<file path="src/rtl/cpu_control_fsm_pkg.sv">
// ---------------------------------------------------------------------------
// cpu_ctrl_pkg
// Shared definitions for the multi-cycle CPU control unit: word widths,
// state encoding, opcode/opext values, ALU codes, branch condition codes,
// psr flag positions, controlbits field positions and small instruction
// decode helpers used by the FSM.
// Optional feature macro (used by the interface/top): CPU_CTRL_MEMWAIT_EN.
// ---------------------------------------------------------------------------
package cpu_ctrl_pkg;

  localparam int WIDTH      = 16;
  localparam int REGBITS    = 4;
  localparam int NUM_STATES = 8;
  localparam int STATE_BITS = 3;
  localparam int CTRL_BITS  = 11;
  localparam int PSR_BITS   = 5;

  typedef logic [STATE_BITS-1:0] state_t;

  // State encoding
  localparam state_t S_FETCH  = 3'd0;
  localparam state_t S_DECODE = 3'd1;
  localparam state_t S_EXEC   = 3'd2;
  localparam state_t S_MEM_RD = 3'd3;
  localparam state_t S_MEM_WR = 3'd4;
  localparam state_t S_BRANCH = 3'd5;
  localparam state_t S_PC_INC = 3'd6;
  localparam state_t S_HALT   = 3'd7;

  // Opcodes (instr[15:12])
  localparam logic [3:0] OP_RTYPE = 4'b0000;
  localparam logic [3:0] OP_MEM   = 4'b0100;
  localparam logic [3:0] OP_ADDI  = 4'b0101;
  localparam logic [3:0] OP_SUBI  = 4'b1001;
  localparam logic [3:0] OP_CMPI  = 4'b1011;
  localparam logic [3:0] OP_BCOND = 4'b1100;
  localparam logic [3:0] OP_MOVI  = 4'b1101;
  localparam logic [3:0] OP_HALT  = 4'b1111;

  // Opcode extensions (instr[7:4])
  localparam logic [3:0] EXT_AND  = 4'b0001;
  localparam logic [3:0] EXT_OR   = 4'b0010;
  localparam logic [3:0] EXT_XOR  = 4'b0011;
  localparam logic [3:0] EXT_ADD  = 4'b0101;
  localparam logic [3:0] EXT_SUB  = 4'b1001;
  localparam logic [3:0] EXT_CMP  = 4'b1011;
  localparam logic [3:0] EXT_MOV  = 4'b1101;
  localparam logic [3:0] EXT_LOAD = 4'b0000;
  localparam logic [3:0] EXT_STOR = 4'b0100;

  // ALU codes
  localparam logic [3:0] ALU_ADD = 4'b0000;
  localparam logic [3:0] ALU_SUB = 4'b0001;
  localparam logic [3:0] ALU_AND = 4'b0010;
  localparam logic [3:0] ALU_OR  = 4'b0011;
  localparam logic [3:0] ALU_XOR = 4'b0100;
  localparam logic [3:0] ALU_CMP = 4'b0101;
  localparam logic [3:0] ALU_MOV = 4'b0110;

  // Branch condition codes (Rdest field of Bcond)
  localparam logic [3:0] COND_EQ = 4'b0000;
  localparam logic [3:0] COND_NE = 4'b0001;
  localparam logic [3:0] COND_CS = 4'b0010;
  localparam logic [3:0] COND_CC = 4'b0011;
  localparam logic [3:0] COND_GT = 4'b0110;
  localparam logic [3:0] COND_LE = 4'b0111;
  localparam logic [3:0] COND_UC = 4'b1110;

  // psr flag positions
  localparam int PSR_C = 0;
  localparam int PSR_L = 1;
  localparam int PSR_F = 2;
  localparam int PSR_Z = 3;
  localparam int PSR_N = 4;

  // controlbits field positions
  localparam int CB_ALU_LSB = 0;
  localparam int CB_ALU_MSB = 3;
  localparam int CB_ALU_ONE = 4;
  localparam int CB_IMM_SEL = 5;
  localparam int CB_PC_SEL  = 6;
  localparam int CB_WB_MEM  = 7;
  localparam int CB_PC_WR   = 8;
  localparam int CB_REG_WR  = 9;
  localparam int CB_MEM_WE  = 10;

  typedef enum logic [2:0] {
    CLS_EXEC   = 3'd0,
    CLS_LOAD   = 3'd1,
    CLS_STOR   = 3'd2,
    CLS_BRANCH = 3'd3,
    CLS_HALT   = 3'd4,
    CLS_NOP    = 3'd5
  } instr_class_t;

  // Instruction class. R-type with an unlisted opext and memory ops other
  // than LOAD/STOR fall back to NOP so no register or memory is written.
  function automatic instr_class_t classify(input logic [WIDTH-1:0] instr);
    instr_class_t cls;
    cls = CLS_NOP;
    case (instr[15:12])
      OP_RTYPE: begin
        case (instr[7:4])
          EXT_ADD, EXT_SUB, EXT_AND, EXT_OR, EXT_XOR, EXT_CMP, EXT_MOV: cls = CLS_EXEC;
          default: cls = CLS_NOP;
        endcase
      end
      OP_ADDI, OP_SUBI, OP_CMPI, OP_MOVI: cls = CLS_EXEC;
      OP_MEM: begin
        case (instr[7:4])
          EXT_LOAD: cls = CLS_LOAD;
          EXT_STOR: cls = CLS_STOR;
          default:  cls = CLS_NOP;
        endcase
      end
      OP_BCOND: cls = CLS_BRANCH;
      OP_HALT:  cls = CLS_HALT;
      default:  cls = CLS_NOP;
    endcase
    return cls;
  endfunction

  // ALU code for an execute-class instruction.
  function automatic logic [3:0] exec_alucode(input logic [WIDTH-1:0] instr);
    logic [3:0] code;
    code = ALU_ADD;
    case (instr[15:12])
      OP_RTYPE: begin
        case (instr[7:4])
          EXT_ADD: code = ALU_ADD;
          EXT_SUB: code = ALU_SUB;
          EXT_AND: code = ALU_AND;
          EXT_OR:  code = ALU_OR;
          EXT_XOR: code = ALU_XOR;
          EXT_CMP: code = ALU_CMP;
          EXT_MOV: code = ALU_MOV;
          default: code = ALU_ADD;
        endcase
      end
      OP_ADDI: code = ALU_ADD;
      OP_SUBI: code = ALU_SUB;
      OP_CMPI: code = ALU_CMP;
      OP_MOVI: code = ALU_MOV;
      default: code = ALU_ADD;
    endcase
    return code;
  endfunction

endpackage

</file>
<file path="src/rtl/cpu_control_fsm_if.sv">
// ---------------------------------------------------------------------------
// cpu_control_fsm_if
// Bundles the control unit's datapath-facing signals.
//   instr[15:0]       instruction word        (datapath -> control)
//   psr[4:0]          flags C,L,F,Z,N         (datapath -> control)
//   mem_ready         data memory ready       (only with CPU_CTRL_MEMWAIT_EN)
//   controlbits[10:0] datapath control word   (control -> datapath)
//   jump              condition strobe to ALU (control -> datapath)
//   state_out[2:0]    current state, debug    (control -> datapath)
// modport master: control unit side; modport slave: datapath side.
// ---------------------------------------------------------------------------
interface cpu_control_fsm_if;

  logic [cpu_ctrl_pkg::WIDTH-1:0]      instr;
  logic [cpu_ctrl_pkg::PSR_BITS-1:0]   psr;
  logic [cpu_ctrl_pkg::CTRL_BITS-1:0]  controlbits;
  logic                                jump;
  logic [cpu_ctrl_pkg::STATE_BITS-1:0] state_out;

`ifdef CPU_CTRL_MEMWAIT_EN
  logic mem_ready;

  modport master (input instr, psr, mem_ready, output controlbits, jump, state_out);
  modport slave  (output instr, psr, mem_ready, input controlbits, jump, state_out);
`else
  modport master (input instr, psr, output controlbits, jump, state_out);
  modport slave  (output instr, psr, input controlbits, jump, state_out);
`endif

endinterface

</file>
<file path="src/rtl/cpu_control_fsm_cond_eval.sv">
// ---------------------------------------------------------------------------
// cond_eval
// Combinational branch condition evaluation.
//   cond[3:0]  condition code from the Bcond Rdest field
//   psr[4:0]   datapath flags
//   taken      1 when the condition holds; undefined codes never hold
// ---------------------------------------------------------------------------
module cond_eval
  import cpu_ctrl_pkg::*;
(
  input  logic [3:0]          cond,
  input  logic [PSR_BITS-1:0] psr,
  output logic                taken
);

  // L and F do not take part in any defined condition.
  logic unused_psr_s;
  assign unused_psr_s = ^{psr[PSR_L], psr[PSR_F]};

  // Condition code to taken decode
  always_comb begin
    taken = 1'b0;
    case (cond)
      COND_EQ: taken = psr[PSR_Z];
      COND_NE: taken = ~psr[PSR_Z];
      COND_CS: taken = psr[PSR_C];
      COND_CC: taken = ~psr[PSR_C];
      COND_GT: taken = psr[PSR_N];
      COND_LE: taken = ~psr[PSR_N];
      COND_UC: taken = 1'b1;
      default: taken = 1'b0;
    endcase
  end

endmodule

</file>
<file path="src/rtl/cpu_control_fsm.sv">
// ---------------------------------------------------------------------------
// cpu_control_fsm
// Multi-cycle control unit for the 16-bit CPU datapath. Sequences
// fetch / decode / execute / memory / branch / PC-increment per instruction.
// Outputs are decoded from the registered state (plus instr, psr, and
// mem_ready when enabled), so an asynchronous reset clears them at once.
// Ports:
//   clock  rising-edge clock
//   reset  asynchronous active-low reset
//   bus    cpu_control_fsm_if.master (instr, psr, controlbits, jump,
//          state_out, and mem_ready when CPU_CTRL_MEMWAIT_EN is defined)
// Optional feature macro: CPU_CTRL_MEMWAIT_EN -- memory states wait for
// mem_ready; regwrite (LOAD) / mem_we (STOR) assert only in the ready cycle.
// ---------------------------------------------------------------------------
module cpu_control_fsm
  import cpu_ctrl_pkg::*;
(
  input  logic              clock,
  input  logic              reset,
  cpu_control_fsm_if.master bus
);

  state_t               state_r;
  state_t               next_state_s;
  logic                 taken_s;
  logic                 mem_ready_s;
  logic [CTRL_BITS-1:0] ctrl_s;
  logic                 jump_s;
  instr_class_t         cls_s;

`ifdef CPU_CTRL_MEMWAIT_EN
  assign mem_ready_s = bus.mem_ready;
`else
  // Memory always answers in one cycle.
  assign mem_ready_s = 1'b1;
`endif

  assign cls_s = classify(bus.instr);

  cond_eval u_cond_eval (
    .cond  (bus.instr[11:8]),
    .psr   (bus.psr),
    .taken (taken_s)
  );

  // State register
  always_ff @(posedge clock or negedge reset) begin
    if (!reset) begin
      state_r <= S_FETCH;
    end else begin
      state_r <= next_state_s;
    end
  end

  // Next-state logic
  always_comb begin
    next_state_s = S_FETCH;
    case (state_r)
      S_FETCH: next_state_s = S_DECODE;
      S_DECODE: begin
        case (cls_s)
          CLS_EXEC:   next_state_s = S_EXEC;
          CLS_LOAD:   next_state_s = S_MEM_RD;
          CLS_STOR:   next_state_s = S_MEM_WR;
          CLS_BRANCH: next_state_s = S_BRANCH;
          CLS_HALT:   next_state_s = S_HALT;
          default:    next_state_s = S_PC_INC;
        endcase
      end
      S_EXEC: next_state_s = S_PC_INC;
      S_MEM_RD, S_MEM_WR: begin
        if (mem_ready_s) begin
          next_state_s = S_PC_INC;
        end else begin
          next_state_s = state_r;
        end
      end
      // A taken branch loads the target and skips the PC increment.
      S_BRANCH: begin
        if (taken_s) begin
          next_state_s = S_FETCH;
        end else begin
          next_state_s = S_PC_INC;
        end
      end
      S_PC_INC: next_state_s = S_FETCH;
      S_HALT:   next_state_s = S_HALT;
      default:  next_state_s = S_FETCH;
    endcase
  end

  // Output decode
  always_comb begin
    ctrl_s = 11'h000;
    jump_s = 1'b0;
    case (state_r)
      S_EXEC: begin
        ctrl_s[CB_ALU_MSB:CB_ALU_LSB] = exec_alucode(bus.instr);
        ctrl_s[CB_IMM_SEL] = (bus.instr[15:12] != OP_RTYPE);
        // Compares only update flags.
        ctrl_s[CB_REG_WR]  = (exec_alucode(bus.instr) != ALU_CMP);
      end
      S_MEM_RD: begin
        ctrl_s[CB_WB_MEM] = 1'b1;
        ctrl_s[CB_REG_WR] = mem_ready_s;
      end
      S_MEM_WR: begin
        ctrl_s[CB_MEM_WE] = mem_ready_s;
      end
      // Target = pc + sign-extended imm8 through the ALU.
      S_BRANCH: begin
        jump_s = 1'b1;
        ctrl_s[CB_ALU_MSB:CB_ALU_LSB] = ALU_ADD;
        ctrl_s[CB_PC_SEL]  = 1'b1;
        ctrl_s[CB_IMM_SEL] = 1'b1;
        ctrl_s[CB_PC_WR]   = taken_s;
      end
      // pc <- pc + 1 using the ALU's constant-one A input.
      S_PC_INC: begin
        ctrl_s[CB_ALU_MSB:CB_ALU_LSB] = ALU_ADD;
        ctrl_s[CB_ALU_ONE] = 1'b1;
        ctrl_s[CB_PC_SEL]  = 1'b1;
        ctrl_s[CB_PC_WR]   = 1'b1;
      end
      S_FETCH, S_DECODE, S_HALT: begin
        ctrl_s = 11'h000;
      end
      default: begin
        ctrl_s = 11'h000;
      end
    endcase
  end

  assign bus.controlbits = ctrl_s;
  assign bus.jump        = jump_s;
  assign bus.state_out   = state_r;

endmodule
</file>
<file path="src/flat_wrapper.sv">
// flat-port wrapper written by rule: the top's interface ports become plain ports
module cpu_control_fsm_flat import cpu_ctrl_pkg::*;
  (clock, reset, bus_instr, bus_psr, bus_controlbits, bus_jump, bus_state_out);
  cpu_control_fsm_if bus_i ();
  input  logic clock;
  input  logic reset;
  input wire logic [$bits(bus_i.instr)-1:0] bus_instr;
  input wire logic [$bits(bus_i.psr)-1:0] bus_psr;
  output wire logic [$bits(bus_i.controlbits)-1:0] bus_controlbits;
  output wire logic [$bits(bus_i.jump)-1:0] bus_jump;
  output wire logic [$bits(bus_i.state_out)-1:0] bus_state_out;
  assign bus_i.instr = bus_instr;
  assign bus_i.psr = bus_psr;
  assign bus_controlbits = bus_i.controlbits;
  assign bus_jump = bus_i.jump;
  assign bus_state_out = bus_i.state_out;
  cpu_control_fsm u_core (.clock(clock), .reset(reset), .bus(bus_i));
endmodule
</file>
<file path="config.mk">
export PLATFORM = asap7
export DESIGN_NAME = cpu_control_fsm_flat
export DESIGN_NICKNAME = d
export VERILOG_FILES = /design/src/rtl/cpu_control_fsm_pkg.sv /design/src/rtl/cpu_control_fsm_if.sv /design/src/rtl/cpu_control_fsm_cond_eval.sv /design/src/rtl/cpu_control_fsm.sv /design/src/flat_wrapper.sv
export SDC_FILE = /design/constraint.sdc
export NUM_CORES = 1
export LEC_CHECK = 0
export BUFFER_PORTS_ARGS = -buffer_cell BUFx2_ASAP7_75t_R
export CORE_MARGIN = 2
export CORE_UTILIZATION = 45
export CORNER = TC
export CTS_BUF_LIST = BUFx8_ASAP7_75t_R
export CTS_CLUSTER_SIZE = 16
export DETAILED_ROUTE_END_ITERATION = 16
export MAX_ROUTING_LAYER = M5
export PLACE_DENSITY = 0.82
export SYNTH_ARGS = -nofsm -noshare
export SYNTH_HDL_FRONTEND = slang
export SYNTH_SLANG_ARGS = --single-unit
</file>
<file path="constraint.sdc">
# times in ps, capacitances in fF
create_clock -name clock -period 394 [get_ports clock]
set_clock_uncertainty 10 [all_clocks]
set_input_delay 19.7 -clock clock [delete_from_list [all_inputs] [get_ports clock]]
set_output_delay 19.7 -clock clock [all_outputs]
set_load 2 [all_outputs]
</file>
# Yosys cells after proc, flatten, opt, wreduce, memory -nomap -nowiden
# Index checks and enable logic that the tools add are counted.
[op_classes]
eq_ne = 33
mux = 19
bitwise_logic = 3
reduce_logical = 10
[ops]
columns = ["op", "count"]
rows = [
  ["$eq 4x4->1 const B", 9],
  ["$pmux 3 s6", 2],
  ["$pmux 3 s5", 2],
  ["$eq 4x3->1 const B", 6],
  ["$eq 4x2->1 const B", 4],
  ["$pmux 4 s4", 1],
  ["$eq 3x3->1 const B", 5],
  ["$eq 3x2->1 const B", 4],
  ["$logic_not 4->1", 3],
  ["$eq 4x1->1 const B", 2],
  ["$mux 4", 2],
  ["$pmux 1 s7", 1],
  ["$reduce_or 7->1", 1],
  ["$eq 3x1->1 const B", 2],
  ["$logic_not 3->1", 2],
  ["$mux 3", 2],
  ["$pmux 1 s2", 3],
  ["$pmux 3 s2", 1],
  ["$mux 1", 5],
  ["$ne 4x3->1 const B", 1],
  ["$reduce_bool 4->1", 1],
  ["$reduce_or 4->1", 1],
  ["$not 1->1", 3],
  ["$reduce_or 3->1", 1],
  ["$reduce_or 2->1", 1],
]
[word_totals]
register_bits = 3
in_bits = 23
output_inout_bits = 15
wordCells = 66

# Logic depth before layout (Yosys ltp)
# Gate-level depths: netlist (run 1).
[depth]
depth_word = 7
depth_mapped = 6

# Hierarchy
# Synthesis (run 1) repeated with hierarchy kept, for this count alone.
[unflattened]
hier_cells = 92
hier_area_um2 = 8.952
[by_module_without_submodules]
columns = ["mod", "instances", "cells_each", "area_each_um2", "seq_area_each_um2"]
rows = [
  ["cpu_control_fsm", 1, 77, 7.757, 1.137],
  ["cond_eval", 1, 15, 1.196, 0.000],
]

# Least setup slack after synthesis (run 1)
# No wires, ideal clock.
[synth_timing]
path_type = "reg-to-reg"
from = "register u_core.state_r[2], in the netlist u_core.bus.state_out[2]"
to = "register u_core.state_r[2], in the netlist u_core.bus.state_out[2]"
setup_ps = 21.8
arrival_ps = 186.1
required_ps = 362.2
setup_slack_ps = 176.1
path_stages_with_launch = 6
path_buffers = 1
synth_period_minus_slack_ps = 217.9
path_cell_list = "DFFASRHQNx1 BUFx2 NOR2x1 NAND2x1 AO31x2 AND4x2"
[synth_via]
elab_chain_len = 3
word_cells_on_any_way = 10
[synth_rtl]
columns = ["item", "line_no", "text"]
rows = [
  ["start: declaration", "cpu_control_fsm.sv:23", "state_t state_r;"],
  ["start signal: assignment", "cpu_control_fsm.sv:51", "state_r <= next_state_s;"],
  ["$eq 3x2->1 or $eq 3x3->1 (tied branches)", "cpu_control_fsm.sv:58", "case (state_r)"],
  ["$reduce_or 3->1 (no source line)", "--", ""],
  ["$pmux 3 s6 *", "cpu_control_fsm.sv:58", ""],
  ["named net u_core.next_state_s[2]", "cpu_control_fsm.sv:24", "state_t next_state_s;"],
]
# The timed path passes the listed nets; every way through them passes the cells marked *.

# Worst setup path in the final report (run 1)
[layout_timing]
from = "register u_core.state_r[2], in the netlist u_core.bus.state_out[2]"
to = "output port bus_controlbits[8]"
[layout_via]
elab_chain_len = 2
word_cells_on_any_way = 3
[layout_rtl]
columns = ["item", "line_no", "text"]
rows = [
  ["$eq 3x3->1", "cpu_control_fsm.sv:96", "case (state_r)"],
  ["$pmux 1 s2 *", "cpu_control_fsm.sv:96", ""],
  ["end: declaration", "flat_wrapper.sv:9", "output wire logic [$bits(bus_i.controlbits)-1:0] bus_controlbits;"],
]
# Every way passes the cells marked *; elsewhere a longest branch is shown, timed or not.

==> results of run 1 <==
[logic make-up (layout without fill, tap and decap cells)]
group	Yosys count	count (layout)
AOI/OAI and AO/OA	23	23
xor gates and xnor gates	2	2
buffers and inverters	22	54
DFF	3	3
other	2	4
and+or+nand+nor	36	36
[placed cells by master (no fill, tap or decap), drive strengths merged, types with 2 or more instances in the layout]
cell type and count:
BUF 36, INV 18, AND3 8, NAND2 8, AND2 8, AO21 7
NOR2 4, OA211 4, AO32 4, OR4 3, DFFASRHQN 3, TIEHI 3
OR3 2, OA21 2, XOR2 2, AND4 2
[area by class of cell]
| class | count | area share [%] |
|---|---|---|
| tie cells | 4 | 1.43 |
| clock inverters | 1 | 0.358 |
| well taps | 30 | 7.16 |
| flip-flops and latches | 3 | 9.31 |
| multi-input cells | 61 | 51.6 |
| repair buffers | 33 | 19.7 |
| clock buffers | 3 | 4.30 |
| inverters | 17 | 6.21 |
[through the flow]
stage | area, um^2 | utilization [%] | std cells | worst slack (ps)
finish | 12.2 | 69.8 | 152 | 111
global route | 12.2 | 69.8 | 152 | 104
CTS | 12.2 | 69.8 | 152 | 110
detailed placement | 11.4 | 65.3 | 145 | 150
global placement | 11.4 | 65.3 | 145 | 152
floorplan | 8.81 | - | 90 | 176
[critical path: cells and delay by family, from the launching register on]
family | cells | cell delay [ps]
compound gates | 1 | 38
simple gates | 3 | 66
buf+inv | 1 | 22
flops | 1 | 85
[layer usage]
layer	vias to the layer above	GRT usage [%]
M1	363	-
M2	416	7.04
M3	46	7.08
M4	25	1.95
M5	0	3.83
M6	0	-
M7	-	-
[path summary, 6_finish.rpt]
| kind | start | end | slack, ps | depth (start not counted) |
|---|---|---|---|---|
| worst max-delay path | u_core.bus.state_out[2] | bus_controlbits[8] | 111 | 5 |
| worst min-delay path | reset | u_core.bus.state_out[0] | 7 | 4 |
| worst max register to register | u_core.bus.state_out[2] | u_core.bus.state_out[2] | 150 | 4 |
| worst min register to register | u_core.bus.state_out[0] | u_core.bus.state_out[1] | 103 | 2 |
| max in group asynchronous | reset | u_core.bus.state_out[2] | 352 | 4 |
| min in group clock | bus_instr[6] | u_core.bus.state_out[0] | 27 | 5 |
[power breakdown]
part	internal [mW]	switching (mW)	total (mW)	leakage, nW
registers	0.0155	0.0112	0.0267	0.533
logic	0.0399	0.0385	0.0784	8.34
clock network	0.0260	0.00580	0.0318	0.742
total	0.0814	0.0555	0.137	9.62
[what timing repair did]
action / 4_1_cts / 5_1_grt
hold buffers: 3 / 0
endpoints found under the hold margin: 3 / 0
endpoints found under the setup margin: 0 / 0
==> flow_summary.ini, run 1 <==
[logic_synthesis]
yosys.area.top_type_share_pct = 13.0
synth_area_leaders = DFFASRHQNx1 13%, AND2x2 8.0%, AND3x1 8.0%
yosys.cell_count.top_type = INVx1
yosysSeqAreaShare_pct = 13.0
synth_area_um2 = 8.72
synth-simple-area-share_pct = 37.1
avgSynthCellArea_um2 = 0.0991
synth_area_leader_cell = DFFASRHQNx1
synth_ff_type = DFFASRHQNx1
ys_top_cells_by_count = 16 x INVx1, 8 x AND2x2, 8 x AND3x1, 8 x NAND2x1, 7 x AO21x1
yosys_warnings = 1
synth_comb_area_leader = simple AND/OR/NAND/NOR gates
ys_seq_elements = 3
synth-xor-area-share_pct = 3.68
synth_compound_area_share_pct = 31.4
synthAdderAreaFrac_pct = 0
synth.distinct_cells = 27
async_flop_share_pct = 100
synthCells = 88

[die]
die_w_um = 8.40
start_util_pct = 49.8
std_cell_rows = 15
die_h_um = 8.40
dieArea_um2 = 70.6
core_area_um2 = 17.5
io_pins = 38

[detailed_routing]
wl_per_cell_um = 1.50
highest_layer = M5
drt-pass1-iter-count = 3
drtIter0Drc = 33
drc_errors = 0
postRouteAntennaNets = 0
vias_per_cell = 5.59
m2Wirelength_um = 76
dr_total_vias = 850
wl_m4_um = 20
finalWirelength_um = 228
wl_m3_um = 99

[cts]
cts_root_buf = BUFx8
clkTransAtPathRegs_ps = 9
insertion_delay_ps = 41
cts_setup_buffers = 0
cts_buffers = 3
clk_path_buf_depth = 2
ctsResizeCount = 0
h-tree-depth = 1
cts_tree = done
clock-sinks = 3

[power_and_ir_drop]
power.density_nw_per_um2 = 11200
leakagePower_nw = 9.62
p_total_mw = 0.137
vdd_drop_max_mv = 3.46

[critical_path]
path_class = reg -> out
start_kind = register
cp_slowest_cell = DFFASRHQNx1
slowest_delay_ps = 85
end_kind = output pin
path_cells = NOR2x1 > NAND2x1 > AO31x2 > NAND2x1 > BUFx2
crit_fanout = 9
worstPathRequired_ps = 364
cp_common_cell = NAND2x1
arrival_ps = 253

[timing]
max_freq_mhz = 3530
timing.hold.ws_ps = 7.47
slew_violations = 0
hold_viol = 0
rsz0062_at_grt = false
slew_headroom_pct = 75.3
fin_tns_setup_ps = 0
post-route-period-util_pct = 71.9
max_slew.worst_pin.slew_ps = 79.1
period_minus_slack_ps = 283
setup_viol = 0

[finish]
finalNetCount = 146
multi_input_area_um2 = 6.30
diodes = 0
regArea_um2 = 1.14
final_layout_size_suffix_gt1_share_pct = 45.9
fillerInstances = 114
largest_register_ffs = 3
areaGrowthSynthToFinish_pct = 40.1

[run_status]
status = finished clean

[placed_design]
place.gp.congestion = 0.521
io_buffers = 30
hpwl_um = 201

[job]
cap_violations = 0

[worst_hold_path]
hold_class = in -> async

[global_routing]
grt_pass1_vias = 868
globalRouteOverflowTotal = 0
track_usage_pct = 5.20
grt_max_degree = 10
grt_pass1_wl_um = 353
Power figures use the tool's default switching activity.
==> inputs of run 2 (changes only) <==
- CORE_UTILIZATION: 45 -> 42
- PLACE_DENSITY: 0.82 -> 0.8
- clock period: 394 -> 250 ps (I/O delays scaled with it)
==> flow_summary.ini, run 2 (synthesis results as in run 1) <==
[critical_path]
worstPathRequired_ps = 228
arrival_ps = 221
crit_path_start = u_core.bus.state_out[0]
rr_startpoint = u_core.bus.state_out[0]
crit_fanout = 4
reg2reg_slack_ps = 20
crit_end = bus_controlbits[8]
start_kind = register
end_kind = output pin
r2r-end = u_core.bus.state_out[2]
reg2reg_depth = 5
path_class = reg -> out

[cts]
clock-sinks = 3
clk_path_buf_depth = 2
h-tree-depth = 1
cts_buffers = 3
cts_tree = done
insertion_delay_ps = 41
clkTransAtPathRegs_ps = 9
cts_root_buf = BUFx8

[global_routing]
grt_pass1_vias = 888
globalRouteOverflowTotal = 0
grt_max_degree = 9
grt_pass1_wl_um = 388
track_usage_pct = 5.30

[finish]
fillerInstances = 125
finalNetCount = 157
regArea_um2 = 1.14
final_common_cell = BUFx2
multi_input_area_um2 = 6.31
diodes = 0
final_layout_size_suffix_gt1_share_pct = 51.9
final_cell_mix = 33 x BUFx2, 16 x INVx1, 11 x BUFx3
largest_register_ffs = 3
fin_area_um2 = 13.3
areaGrowthSynthToFinish_pct = 52.2
post-route-util_pct = 68.5

[timing]
fin_tns_setup_ps = 0
period_minus_slack_ps = 243
slew_headroom_pct = 82.2
post-route-period-util_pct = 97.3
max_freq_mhz = 4110
setup_viol = 0
slew_violations = 0
hold_viol = 0
rsz0062_at_grt = false
max_slew.worst_pin.slew_ps = 57.0

[power_and_ir_drop]
vdd_drop_max_mv = 5.98
leakagePower_nw = 11.1
power.density_nw_per_um2 = 18500
p_total_mw = 0.246

[die]
start_util_pct = 45.0
dieArea_um2 = 73.2
std_cell_rows = 16
die_w_um = 8.56
io_pins = 38
core_area_um2 = 19.4
die_h_um = 8.56

[placed_design]
placed_area_um2 = 11.8
io_buffers = 30
place.gp.congestion = 0.523
hpwl_um = 204

[detailed_routing]
wl_m3_um = 117
finalWirelength_um = 240
wl_m4_um = 19
m2Wirelength_um = 76
dr_total_vias = 913
postRouteAntennaNets = 0
drtIter0Drc = 25
wl_per_cell_um = 1.45
drc_errors = 0
vias_per_cell = 5.53
drt-pass1-iter-count = 2

[job]
cap_violations = 0

[run_status]
status = finished clean

[worst_hold_path]
hold_class = in -> async
==> run 2: cell count changes in the layout (fill, tap and decap cells not counted), sizes merged <==
| cell | before | now |
|---|---|---|
| BUF | 36 | 47 |
==> run 2: worst max-delay path, cell delays in order (launching register included) <==
cell and delay [ps]:
DFFASRHQNx1 69, NOR2x1 21, NAND2x1 25, AO31x2 34, NAND2x1 10, BUFx3 20
==> run 2: final cells by class <==
cell class              instances  share of cell area [%]
clock buffers                   3                    3.96
clock inverters                 1                   0.330
inverters                      17                    5.82
multi-input cells              61                    47.6
flip-flops and latches          3                    8.57
well taps                      32                    7.03
tie cells                       4                    1.32
repair buffers                 44                    25.4
==> run 2: where the power goes <==
group	total, mW	internal [mW]	switching [mW]
combinational	0.163	0.0865	0.0761
sequential	0.0329	0.0244	0.00851
clock	0.0500	0.0410	0.00898
total	0.246	0.152	0.0936
==> run 2: per-stage QoR <==
step                hold WS [ps]  std cells  worst slack (ps)
floorplan                  -18.7         90              32.1
global placement           -3.95        150              27.5
detailed placement         -3.74        150              26.2
CTS                         14.6        161              2.35
global route                17.6        165             0.220
finish                      15.2        165              6.78
==> run 2: worst min-delay path by stage <==
stage / endpoint / slack [ps] / depth (start not counted)
2_1_floorplan: u_core.bus.state_out[0] / -19 / 0
3_3_place_gp: u_core.bus.state_out[1] / -4 / 1
3_5_place_dp: u_core.bus.state_out[0] / -4 / 1
4_1_cts: u_core.bus.state_out[0] / 15 / 5
5_1_grt: u_core.bus.state_out[0] / 18 / 5
6_report: u_core.bus.state_out[0] / 15 / 5
==> run 2: metal layers <==
metal | vias up | part of all wire, % | track usage, %
M1 | 385 | - | -
M2 | 461 | 32 | 6.40
M3 | 44 | 49 | 8.21
M4 | 23 | 7.9 | 2.22
M5 | 0 | 11 | 3.23
M6 | 0 | 0 | -
M7 | - | 0 | -
==> run 2: repair_timing <==
action	4_1_cts	5_1_grt
setup buffers	3	4
pin swaps	0	1
endpoints found under the setup margin	5	6
hold endpoints to repair	3	0
gates resized for setup	0	3
hold buffers	4	0
==> inputs of run 3 (changes only) <==
- ABC_AREA: unset -> 1
- CORE_UTILIZATION: 42 -> 45
- PLACE_DENSITY: 0.8 -> 0.81
==> flow_summary.ini, run 3 <==
[logic_synthesis]
ys_top_cells_by_count = 22 x NAND2x1, 14 x INVx1, 12 x NOR2x1, 10 x OAI21x1, 8 x AOI21x1
synth_area_leaders = NAND2x1 18%, OAI21x1 11%, DFFASRHQNx1 10%
yosys_warnings = 1
synth_area_um2 = 10.9
yosys.cell_count.top_type = NAND2x1
ys_seq_elements = 3
async_flop_share_pct = 100
synthCells = 111
yosys.area.top_type_share_pct = 17.6
synth_ff_type = DFFASRHQNx1
avgSynthCellArea_um2 = 0.0983
yosysSeqAreaShare_pct = 10.4
synth.distinct_cells = 24
synth_area_leader_cell = NAND2x1

[timing]
slew_violations = 0
period_minus_slack_ps = 242
setup_viol = 0
slew_headroom_pct = 86.1
post-route-period-util_pct = 96.9
hold_viol = 0
fin_tns_setup_ps = 0
max_slew.worst_pin.slew_ps = 44.5
max_freq_mhz = 4130
rsz0062_at_grt = false

[global_routing]
grt_use_m4_pct = 2.07
top_usage_layer = M3
grtUsagem2_pct = 7.96
m3_usage_pct = 8.29
grt_pass1_vias = 1019
track_usage_pct = 5.41
grt_pass1_wl_um = 428
grt_max_degree = 7
globalRouteOverflowTotal = 0

[critical_path]
end_kind = output pin
start_kind = register
worstPathRequired_ps = 228
crit_path_start = u_core.bus.state_out[1]
rr_startpoint = u_core.bus.state_out[2]
path_class = reg -> out
crit_fanout = 3
arrival_ps = 220

[die]
dieArea_um2 = 79.6
die_w_um = 8.92
die_h_um = 8.92
start_util_pct = 48.9
std_cell_rows = 17
io_pins = 38
core_area_um2 = 22.3

[power_and_ir_drop]
leakagePower_nw = 12.3
power.density_nw_per_um2 = 15300
vdd_drop_max_mv = 6.19

[cts]
insertion_delay_ps = 40
cts_buffers = 3
clkTransAtPathRegs_ps = 9
cts_tree = done
cts_root_buf = BUFx8
h-tree-depth = 1
clk_path_buf_depth = 2
clock-sinks = 3

[finish]
largest_register_ffs = 3
final_layout_size_suffix_gt1_share_pct = 40.9
post-route-util_pct = 68.6
areaGrowthSynthToFinish_pct = 40.4
final_cells = 188
finalNetCount = 178
fillerInstances = 134
diodes = 0
final_cell_mix = 34 x BUFx2, 22 x NAND2x1, 15 x INVx1, 12 x NOR2x1, 10 x OAI21x1
final_common_cell = BUFx2

[worst_hold_path]
hold_class = in -> reg
holdCritStartpoint = bus_instr[11]

[detailed_routing]
wl_per_cell_um = 1.35
drtIter0Drc = 13
postRouteAntennaNets = 0
drc_errors = 0
dr_total_vias = 976
finalWirelength_um = 253
drt-pass1-iter-count = 2
vias_per_cell = 5.19

[job]
cap_violations = 0

[placed_design]
place_inst = 177
place.gp.congestion = 0.513
hpwl_um = 226
io_buffers = 30

[run_status]
status = finished clean
## run 3: cell types whose count changed in the layout (fill, tap and decap cells not counted), moves of 4 or more
cell | before | now
AOI21x1 | 1 | 8
OA211x2 | 4 | 0
BUFx3 | 11 | 4
NAND2x1 | 8 | 22
AO32x1 | 4 | 0
INVx2 | 2 | 6
NOR2x1 | 4 | 12
OAI21x1 | 1 | 10
## run 3: critical path, stage by stage (launching register included)
cell and delay [ps]:
DFFASRHQNx1 70, NAND2x1 31, NOR2x1 22, INVx1 20
OAI21x1 11, BUFx2 25
## run 3: power breakdown
part	switching (mW)	total (mW)	internal (mW)
Combinational	0.0860	0.153	0.0671
Clock	0.00880	0.0498	0.0410
Sequential	0.00707	0.0312	0.0241
## run 3: cell type report
| class | count | area, um^2 | share of cell area (%) |
|---|---|---|---|
| Tie cell | 4 | 0.175 | 1.14 |
| Multi-Input combinational cell | 84 | 8.56 | 55.9 |
| Clock inverter | 1 | 0.0437 | 0.286 |
| Sequential cell | 3 | 1.14 | 7.43 |
| Timing Repair Buffer | 38 | 2.83 | 18.5 |
| Inverter | 21 | 1.05 | 6.86 |
| Clock buffer | 3 | 0.525 | 3.43 |
| Tap cell | 34 | 0.991 | 6.48 |
## run 3: path summary, 6_finish.rpt
| path | depth (start not counted) | slack, ps | to |
|---|---|---|---|
| setup / recovery | 5 | 8 | bus_controlbits[8] |
| hold / removal | 5 | 11 | u_core.bus.state_out[1] |
| setup reg to reg | 6 | 38 | u_core.bus.state_out[1] |
| hold reg to reg | 3 | 83 | u_core.bus.state_out[1] |
| max in group asynchronous | 5 | 200 | u_core.bus.state_out[0] |
| min in group asynchronous | 5 | 16 | u_core.bus.state_out[1] |
## run 3: logic make-up (layout without fill, tap and decap cells)
family	Yosys count	after routing	share of synthesized area, %
buffers and inverters	22	63	10.3
and+or+nand+nor	60	60	54.1
AOI/OAI and AO/OA	24	24	24.3
other	2	4	0.802
DFF	3	3	10.4
## run 3: layer usage
metal  vias up  part of all wire, %  wire [um]
M1         428                    -          -
M2         484                   38         95
M3          44                   47        120
M4          20                  7.1         18
M5           0                  7.5         19
M6           0                    0          0
M7           -                    0          0
## run 3: timing repair
action | in CTS | in global routing
endpoints found under the hold margin | 3 | 0
setup buffers | 3 | 0
hold buffers | 4 | 0
setup endpoints to repair | 2 | 0
gates resized for setup | 0 | 0
## run 3: metrics by stage
step / hold WS, ps / area (um^2) / worst slack, ps / power (mW)
2_1_floorplan: -18.7 / 11.0 / 43.9 / 0.124
3_3_place_gp: -3.86 / 14.2 / 41.3 / 0.171
3_5_place_dp: -3.66 / 14.2 / 39.2 / 0.174
4_1_cts: 10.4 / 15.3 / 7.49 / 0.236
5_1_grt: 12.3 / 15.3 / 0.575 / 0.245
6_report: 10.6 / 15.3 / 7.72 / 0.234
